$ cat src/rtl/video_timing_gen.sv
// video_timing_gen: runtime-programmable raster counters, blank/sync decode, frame counter
// and counter-timed vertical/raster interrupts with shadow registers committed at frame end.
module video_timing_gen #(
  parameter int CW      = 9,
  parameter int INT_LEN = 64,
  parameter int FCW     = 5
) (
  input  logic           clk,
  input  logic           rst,
  input  logic           clken,
  input  logic           cfg_we,
  input  logic [3:0]     cfg_addr,
  input  logic [CW-1:0]  cfg_data,
  input  logic           vint_en,
  input  logic           rint_en,
  output logic [CW-1:0]  hcnt,
  output logic [CW-1:0]  vcnt,
  output logic           hblank,
  output logic           vblank,
  output logic           hsync_n,
  output logic           vsync_n,
  output logic           csync_n,
  output logic           int_n,
  output logic           rint_active,
  output logic [FCW-1:0] frame_cnt,
  output logic           cfg_pending
);
  localparam int NREG = 14;
  localparam logic [CW-1:0] ILEN = CW'(INT_LEN);
  localparam logic [CW-1:0] DEFAULTS [NREG] = '{
    CW'(447), CW'(311), CW'(320), CW'(415), CW'(344), CW'(375), CW'(248),
    CW'(255), CW'(248), CW'(251), CW'(248), CW'(4),   CW'(0),   CW'(256)
  };
  logic [CW-1:0]  shadow_q [NREG];
  logic [CW-1:0]  act_q [NREG];
  logic [CW-1:0]  hcnt_q, hcnt_d, vcnt_q, vcnt_d;
  logic [CW-1:0]  vint_q, vint_d, rint_q, rint_d;
  logic [FCW-1:0] frame_q, frame_d;
  logic           pend_q, pend_d;
  logic           hbl_q, hbl_d, vbl_q, vbl_d;
  logic           hs_q, hs_d, vs_q, vs_d, cs_q, cs_d;
  logic           cfg_wr, h_end, v_end, frame_end, vint_hit, rint_hit;
  function automatic logic in_rng(input logic [CW-1:0] x, input logic [CW-1:0] b,
                                  input logic [CW-1:0] e);
    return (x >= b) && (x <= e);
  endfunction
  assign cfg_wr    = cfg_we & (cfg_addr < 4'(NREG));
  assign h_end     = hcnt_q == act_q[0];
  assign v_end     = vcnt_q == act_q[1];
  assign frame_end = clken & h_end & v_end;
  assign vint_hit  = (vcnt_q == act_q[10]) & (hcnt_q == act_q[11]);
  assign rint_hit  = (vcnt_q == act_q[12]) & (hcnt_q == act_q[13]);
  always_comb begin
    hcnt_d  = clken ? (h_end ? '0 : hcnt_q + 1'b1) : hcnt_q;
    vcnt_d  = (clken & h_end) ? (v_end ? '0 : vcnt_q + 1'b1) : vcnt_q;
    frame_d = frame_end ? frame_q + 1'b1 : frame_q;
    pend_d  = cfg_wr | (pend_q & ~frame_end);
    hbl_d   = clken ? in_rng(hcnt_q, act_q[2], act_q[3]) : hbl_q;
    vbl_d   = clken ? in_rng(vcnt_q, act_q[6], act_q[7]) : vbl_q;
    hs_d    = clken ? in_rng(hcnt_q, act_q[4], act_q[5]) : hs_q;
    vs_d    = clken ? in_rng(vcnt_q, act_q[8], act_q[9]) : vs_q;
    cs_d    = clken ? (hs_d | vs_d) : cs_q;
    vint_d  = !vint_en ? '0 : !clken ? vint_q : vint_hit ? ILEN :
              (vint_q != '0) ? vint_q - 1'b1 : '0;
    rint_d  = !rint_en ? '0 : !clken ? rint_q : rint_hit ? ILEN :
              (rint_q != '0) ? rint_q - 1'b1 : '0;
  end
  // The commit reads shadow_q before this edge's write, so a write landing on
  // frame_end stays pending for one more frame.
  always_ff @(posedge clk) begin
    if (rst) begin
      shadow_q <= DEFAULTS;
      act_q    <= DEFAULTS;
    end else begin
      if (frame_end) act_q <= shadow_q;
      if (cfg_wr) shadow_q[cfg_addr] <= cfg_data;
    end
  end
  always_ff @(posedge clk) begin
    if (rst) begin
      hcnt_q  <= '0;
      vcnt_q  <= '0;
      frame_q <= '0;
      pend_q  <= 1'b0;
      hbl_q   <= 1'b0;
      vbl_q   <= 1'b0;
      hs_q    <= 1'b0;
      vs_q    <= 1'b0;
      cs_q    <= 1'b0;
      vint_q  <= '0;
      rint_q  <= '0;
    end else begin
      hcnt_q  <= hcnt_d;
      vcnt_q  <= vcnt_d;
      frame_q <= frame_d;
      pend_q  <= pend_d;
      hbl_q   <= hbl_d;
      vbl_q   <= vbl_d;
      hs_q    <= hs_d;
      vs_q    <= vs_d;
      cs_q    <= cs_d;
      vint_q  <= vint_d;
      rint_q  <= rint_d;
    end
  end
  assign hcnt        = hcnt_q;
  assign vcnt        = vcnt_q;
  assign hblank      = hbl_q;
  assign vblank      = vbl_q;
  assign hsync_n     = ~hs_q;
  assign vsync_n     = ~vs_q;
  assign csync_n     = ~cs_q;
  assign rint_active = rint_q != '0;
  assign int_n       = ~((vint_q != '0) | rint_active);
  assign frame_cnt   = frame_q;
  assign cfg_pending = pend_q;
endmodule

$ cat config.mk
export PLATFORM = asap7
export DESIGN_NAME = video_timing_gen
export DESIGN_NICKNAME = d
export VERILOG_FILES = /design/src/rtl/video_timing_gen.sv
export SDC_FILE = /design/constraint.sdc
export NUM_CORES = 1
export LEC_CHECK = 0
export BUFFER_PORTS_ARGS = -buffer_cell BUFx4_ASAP7_75t_R
export CAP_MARGIN = 40
export CELL_PAD_IN_SITES_DETAIL_PLACEMENT = 0
export CELL_PAD_IN_SITES_GLOBAL_PLACEMENT = 1
export CORE_ASPECT_RATIO = 0.7
export CORE_MARGIN = 3
export CORE_UTILIZATION = 45
export CORNER = BC
export DETAILED_ROUTE_END_ITERATION = 12
export PLACE_DENSITY = 0.83
export REMOVE_ABC_BUFFERS = 1
export SLEW_MARGIN = 10
export SYNTH_ARGS = -nofsm -noshare
export SYNTH_HDL_FRONTEND = slang
export SYNTH_SLANG_ARGS = --single-unit
export TNS_END_PERCENT = 10
$ cat constraint.sdc
# times in ps, capacitances in fF
create_clock -name clk -period 290 [get_ports clk]
set_input_delay 14.5 -clock clk [delete_from_list [all_inputs] [get_ports clk]]
set_output_delay 14.5 -clock clk [all_outputs]
set_load 2 [all_outputs]
; Yosys cells after proc, flatten, opt, wreduce, memory -nomap -nowiden
; Index checks and enable logic that the tools add are counted.
[totals]
ramBits = 0
rom_bits = 0
regBits = 299
latch_bits = 0
wordCells = 98
in_bits = 19
out_inout_bits = 31
mem_count = 0
[classes]
shifts = 0
n_mul = 0
addsub = 5
n_reduce_logical = 9
bitwise_logic = 17
div = 0
order_cmp = 11
n_eq_ne = 6
muxes = 11
[op_table]
columns = operator, n
row1 = 126-bit bitwise mux, 1
row2 = 9-bit two-way mux, 7
row3 = 9-bit equality test, 6
row4 = 9-bit demux with 4-bit select, 1
row5 = 9-bit >= comparator, 4
row6 = 9-bit less-or-equal comparator, 4
row7 = "9-bit by 1-bit adder with 9-bit output, second input constant", 2
row8 = 9-bit nonzero test, 2
row9 = "9-bit by 1-bit subtractor with 9-bit output, second input constant", 2
row10 = 1-bit inverter, 7
row11 = 1-bit bitwise AND, 6
row12 = "5-bit by 1-bit adder with 5-bit output, second input constant", 1
row13 = "5-bit >= comparator, second input constant", 1
row14 = 1-bit logical AND, 5
row15 = "5-bit by 1-bit < comparator with 1-bit output, second input constant", 1
row16 = 4-bit inverter with 5-bit output, 1
row17 = "4-bit < comparator, second input constant", 1
row18 = 2-bit OR reduction, 2
row19 = 1-bit OR, 3
row20 = 1-bit two-way mux, 2

; Depth between registers and ports, before layout
; Gate-level depths: netlist (run 1).
[depth]
word_depth = 6
mapped_depth = 11
mapped_depth_nobuf = 9

; Worst setup path after synthesis (run 1)
; Ideal clock, no wire load.
[synth_path]
path_type = reg-to-reg
from = reg hcnt_q[3], in the netlist hcnt[3]
to = reg vcnt_q[8], in the netlist vcnt[8]
path_stages_with_launch = 10
slack_ps = 4.4
required_ps = 275.1
t_arrival_ps = 270.7
path_buffers = 1
period_less_slack_ps = 285.6
setup_time_ps = 14.9
cell_sequence = DFFHQNx1 -> BUFx6f -> XOR2x2 -> OR4x1 -> OR5x1 -> OR4x1 -> OR4x1 -> OR3x1 -> XNOR2x1 -> AND2x4
[synth_between]
elab_chain_len = 2
[synth_lines]
columns = item, line_no
row1 = "start, declared", 36  ; logic [CW-1:0] hcnt_q, hcnt_d, vcnt_q, vcnt_d;
row2 = "start signal, assigned", 93  ; hcnt_q <= hcnt_d;
row3 = 9-bit equality test, 48  ; assign h_end = hcnt_q == act_q[0];
row4 = 1-bit bitwise AND, 55  ; vcnt_d = (clken & h_end) ? (v_end ? '0 : vcnt_q + 1'b1) : vcnt_q;
row5 = "end signal, assigned", 94  ; vcnt_q <= vcnt_d;
row6 = "end, declared", 36
; No other way between the ends.
; A chain may end at the register's enable or synchronous reset.

; Worst setup path after layout (run 1)
[layout_path]
from = reg hcnt_q[7], in the netlist hcnt[7]
to = reg act_q[42] (netlist name)
[layout_between]
elab_chain_len = 3
[layout_lines]
columns = item, line_no
row1 = 9-bit equality test, 48
row2 = 1-bit bitwise AND (2 in a row), 50  ; assign frame_end = clken & h_end & v_end;
row3 = "end signal, assigned", 75  ; if (frame_end) act_q <= shadow_q;
row4 = "end, declared", 35  ; logic [CW-1:0] act_q [NREG];
; No other way between the ends.

==> results of run 1 <==
-- worst min-delay path, stage by stage --
cell and delay, ps:
BUFx2 10, BUFx4 19, INVx3 22, NAND2x1 9
-- how the worst max path moves through the flow --
stage | end | startpoint | cells past startpoint
finish | act_q[42]$_SDFFE_PP1P_ | hcnt[7]$_SDFFE_PP0P_ | 8
global route | act_q[58]$_SDFFE_PP1P_ | hcnt[3]$_SDFFE_PP0P_ | 8
CTS | act_q[58]$_SDFFE_PP1P_ | hcnt[3]$_SDFFE_PP0P_ | 8
detailed placement | frame_cnt[4]$_SDFFE_PP0P_ | act_q[124]$_SDFFE_PP1P_ | 8
global placement | frame_cnt[4]$_SDFFE_PP0P_ | hcnt[7]$_SDFFE_PP0P_ | 8
floorplan | hblank$_SDFFE_PP0P_ | rst | 4
-- registers in the layout, summed over array words and instances (netlist names), 5 cells and up --
signal	count
hcnt	9
shadow_q	126
frame_cnt	5
vint_q	9
rint_q	9
vcnt	9
act_q	126
-- per-stage QoR --
stage          setup TNS [ps]  total power (µW)  cells
5_1_grt                     0              3060   1788
3_3_place_gp                0              1850   1723
3_5_place_dp                0              1850   1723
4_1_cts                     0              3010   1788
6_report                    0              3000   1788
2_1_floorplan          -38803              1780   1452
-- per-layer routing --
metal	track usage (%)	vias to the layer above	share of wire (%)	wire [µm]
M1	-	5332	-	-
M2	18.5	7765	44	2030
M3	12.9	736	43	1980
M4	2.04	69	11	493
M5	0.709	0	1.5	70
M6	0	0	0	0
M7	0	-	0	0
-- cells by family after synthesis --
kind of cell	after synthesis	share of synthesized area, %
AO/OA/AOI/OAI	401	20.9
XOR/XNOR	68	5.31
adder cells (fa/ha/maj)	15	0.957
buffers and inverters	240	6.88
flip-flops	299	42.4
AND/OR/NAND/NOR	544	23.5
-- area by class of cell --
class                      instances  area share, %
multi-input combinational       1028           46.9
sequential                       299           39.2
timing repair buffer             146           6.15
clock buffer                      25           2.90
inverter                         125           2.49
tap                              163           2.14
clock inverter                     2          0.216
-- power by group --
| part | leakage, µW | switching, µW | internal [µW] |
|---|---|---|---|
| logic | 0.109 | 122 | 96.8 |
| clock network | 0.00661 | 562 | 631 |
| registers | 0.0439 | 13.8 | 1580 |
| total | 0.160 | 699 | 2300 |
-- cells in the final DEF, fill, tap and decap left out, drive strengths merged, types with 4 or more instances in the layout --
master,count
DFFHQN,299
AO21,176
AO22,8
OR5,8
XNOR2,20
INV,126
AND4,9
AOI21,6
XOR2,48
OR2,78
AO221,11
AND3,35
OA21,22
OR3,24
OAI22,8
OAI21,11
MAJ,15
NOR2,15
AO222,4
OA222,4
AND2,102
NAND2,255
OR4,15
BUF,171
OA211,140
-- what timing repair did --
action                                 in CTS  in global routing
endpoints found under the hold margin     144                  0
hold buffers                               38                  0
resized for setup                           0                  0
==> impl_metrics.toml, run 1 <==
[cts]
path_clk_slew_ps = 16
tritoncts = "done"
clockBufferDepth = 3
h-tree-depth = 1
clock_latency_ps = 68
cts_sinks = 299
cts-root-buf = "BUFx8"
postCtsSetupRepairBufs = 0
cts_made_buffers = 16

[global_routing]
grt_pass1_vias = 12100
grt_util_all_layers_pct = 7.05
grt_pass1_wl_mm = 6.82
grt_max_degree = 72
grt.overflow.total = 0

[worst_setup_path]
r2r_cells = 8
critPathSlowestCell = "OR5x1"
cp_top_family = "simple AND/OR/NAND/NOR gates"
endpoint_kind = "flip-flop"
crit_required_ps = 345
slowest_delay_ps = 46
r2r_setup_slack_ps = 8
criticalPathCategory = "flip-flop to flip-flop"
arrival_ps = 337
crit_chain = "XOR2x2 > OR4x1 > OR5x1 > OR2x4 > BUFx6f > AND2x2 > AO21x1 > NAND2x1"
path_buf_inv = 1
crit_path_start_kind = "flip-flop"
cp_max_fo = 41
r2r-end = "act_q[42]$_SDFFE_PP1P_"
timing.rr.start = "hcnt[7]$_SDFFE_PP0P_"

[synthesis]
yosysUniqueCellTypes = 40
yosysSeqAreaShare_pct = 42.4
synth.most_common_cell = "DFFHQNx1"
syn_area_um2 = 206
synth_area_leaders = "DFFHQNx1, NAND2x1, OA211x2, AO21x1, AND2x2"
ys_warn_count = 1
synth_top_cell_by_area = "DFFHQNx1"
synth_top_area_share_pct = 42.4
synth_flop_cell = "DFFHQNx1"
avgSynthCellArea_um2 = 0.131
synthCells = 1567
async_flop_share_pct = 0
ys_ff_latch = 299
synth.top_cells.by_count = "DFFHQNx1, NAND2x1, AO21x1"

[min_path]
hold_end = "act_q[39]$_SDFFE_PP1P_"
hp-start = "rst"
holdPathStages = 4
worstHoldPathType = "input port to flip-flop"

[route]
drt-pass1-iter-count = 4
drtIter0Drc = 350
vias = 13900
wl_per_cell_um = 2.56
wl_mm = 4.57
antenna_left = 0
routed_via_density = 7.78
drc = 0

[timing]
drv_slew = 0
setup_viol = 0
rsz0062_at_grt = "false"
max-slew-margin-rel_pct = 55.2
period_needed_ps = 282
post-route-period-util_pct = 97.1
fin_worst_skew_ps = 7.59
hold_viol_final = 0
fmax_mhz = 3550
setup_slack_ps = 8.47
holdWs_ps = 1.57
worstMarginPinSlew_ps = 143

[cells_and_area]
regArea_um2 = 87.2
multi_input_area_um2 = 104
fin_area_um2 = 222
area_delta_synth_final_pct = 8.20
layout.nets = 1635
drive_gt1_share_pct = 37.7
antenna_cells = 0
utilization_pct = 49.7
n_fill_cell = 2227

[placed_design]
dp_hpwl_mm = 2.99
gp_congestion = 0.557
io_buffer_count = 49
place_area_um2 = 213
pre_cts_ws_ps = 15.0

[floorplan]
row_count = 65
coreArea_um2 = 447
fp.dieW_um = 31.5
dieArea_um2 = 754
start_util_pct = 46.0
die_h_um = 23.9
io_pins = 50

[pwr]
power_density_nw_per_um2 = 13500
worst_ir_drop_vdd_v = 0.00517
p_leak_uw = 0.160

[run]
max_cap_viol_count = 0

[status]
status = "finished, final reports clean"
(Power assumes the default switching activity.)
==> run 2, diff against run 1 <==
- CORE_ASPECT_RATIO: 0.7 -> 1.2
- CTS_CLUSTER_DIAMETER: default -> 5
==> run 2 against run 1 <==
Cell area is 4.7% higher. Global-route usage is 0.25 points higher. Clock power is 86% higher. Routed wire length is 1.1% higher. Non-clock buffer count is 2 higher. Largest cell class unchanged.
==> impl_metrics.toml, run 2 (synthesized netlist as in run 1, its figures left out) <==
[floorplan]
coreArea_um2 = 446
row_count = 85
start_util_pct = 46.1
dieArea_um2 = 750
io_pins = 50
die_h_um = 29.4
fp.dieW_um = 25.5

[worst_setup_path]
path_buf_inv = 5
slowest_delay_ps = 48
cp_top_family = "simple AND/OR/NAND/NOR gates"
crit_required_ps = 352
criticalPathCategory = "flip-flop to flip-flop"
timing.rr.start = "hcnt[5]$_SDFFE_PP0P_"
crit_chain = "INVx3 > BUFx3 > AO22x1 > AO221x1 > OR5x1 > OR3x1 > NOR2x2 > BUFx10 > OAI22x1 > BUFx2 > AND2x2 > BUFx2"
critPathSlowestCell = "DFFHQNx1"
crit_start = "hcnt[5]$_SDFFE_PP0P_"
cpMostUsedCell = "BUFx2"
endpoint_kind = "flip-flop"
crit_path_start_kind = "flip-flop"
cp_max_fo = 27
arrival_ps = 346

[placed_design]
dp_hpwl_mm = 2.90
gp_congestion = 0.552
pre_cts_ws_ps = 10.9
place_area_um2 = 212
dp_cells = 1726
io_buffer_count = 49

[global_routing]
grt.overflow.total = 0
grt_pass1_wl_mm = 7.01
grt_max_degree = 54
grt_util_all_layers_pct = 7.30
grt_pass1_vias = 12500

[cells_and_area]
mostFrequentLayoutCells = "DFFHQNx1, NAND2x1, AO21x1"
antenna_cells = 0
layout.nets = 1660
final_common_cell = "DFFHQNx1"
area_delta_synth_final_pct = 13.3
fin_area_um2 = 233
drive_gt1_share_pct = 39.4
n_fill_cell = 2206
reg_top3 = "act_q (126), shadow_q (126)"
finalNonFillerCells = 1839

[timing]
setup_viol = 0
fin_worst_skew_ps = 7.02
period_needed_ps = 283
fmax_mhz = 3530
worstMarginPinSlew_ps = 147
setup_slack_ps = 6.55
max-slew-margin-rel_pct = 54.2
post-route-period-util_pct = 97.7
drv_slew = 0
rsz0062_at_grt = "false"
hold_viol_final = 0

[pwr]
power_frac_clock_pct = 54.8
seq_power_share_pct = 39.7
worst_ir_drop_vdd_v = 0.00763
p_leak_uw = 0.169
netSwitchingFraction_pct = 23.7
p_sw_uw = 957
p_comb_share_pct = 5.5
p_int_uw = 3080
power_density_nw_per_um2 = 17300

[status]
status = "finished, final reports clean"

[route]
routed_via_density = 7.61
wl_per_cell_um = 2.51
vias = 14000
wl_m2_mm = 1.77
drtIter0Drc = 428
wl_mm = 4.62
wl_m3_mm = 2.28
wl_m4_um = 476
drc = 0
antenna_left = 0
drt-pass1-iter-count = 4

[min_path]
hp-start = "cfg_data[4]"
worstHoldPathType = "input port to flip-flop"

[cts]
clock_latency_ps = 71
h-tree-depth = 2
path_clk_slew_ps = 10
clockBufferDepth = 3
cts_made_buffers = 39
cts_sinks = 299
cts-root-buf = "BUFx8"
tritoncts = "done"

[run]
max_cap_viol_count = 0
-- run 2: cell types whose count changed in the layout (fill, tap and decap cells not counted), sizes merged --
cell	previous run	this run
BUF	171	199
CKINVDC	1	5
INV	126	138
-- run 2: repair_timing --
action                     4_1_cts  5_1_grt
resized for setup                0        6
setup endpoints to repair        0       22
hold buffers                    43        0
hold endpoints to repair       149        0
setup buffers                    0        1
-- run 2: per-layer routing --
layer,global-route usage [%],vias up,share of wire [%]
M2,16.8,7823,38
M6,0,0,0
M1,-,5400,-
M3,14.9,698,49
M7,0,-,0
M4,2.05,74,10
M5,1.49,0,2.1
-- run 2: worst min-delay path: cells and delay by family --
| family | cells | cell delay [ps] |
|---|---|---|
| compound gates | 1 | 27 |
| buf+inv | 2 | 36 |
-- run 2: power by group through the flow --
stage          logic [µW]  clock network [µW]  registers, µW
2_1_floorplan         136                   0           1650
3_3_place_gp          207                   0           1640
3_5_place_dp          208                   0           1640
4_1_cts               224                2220           1600
5_1_grt               233                2280           1600
6_report              223                2210           1600
-- run 2: layout make-up --
cell class,count,area (µm²),area share (%)
multi-input combinational,1028,104,44.8
clock buffer,51,14.0,6.00
tap,170,4.96,2.13
sequential,299,87.2,37.4
inverter,125,5.54,2.38
timing repair buffer,148,13.8,5.91
clock inverter,18,3.11,1.33
-- run 2: metrics by stage --
step | hold WS, ps | util [%] | setup TNS (ps) | power (µW)
floorplan | 10.3 | - | -38803 | 1780
global placement | 35.1 | 47.6 | 0 | 1850
detailed placement | 35.7 | 47.6 | 0 | 1850
CTS | 0.739 | 52.1 | 0 | 4050
global route | 3.28 | 52.2 | 0 | 4120
finish | 4.91 | 52.2 | 0 | 4040
-- run 2: final timing paths --
check,to,slack [ps],depth (start not counted)
setup / recovery,cfg_pending$_SDFF_PP0_,7,12
hold / removal,shadow_q[103]$_SDFFE_PP0P_,5,3
setup reg to reg,cfg_pending$_SDFF_PP0_,7,12
hold reg to reg,act_q[50]$_SDFFE_PP1P_,43,2
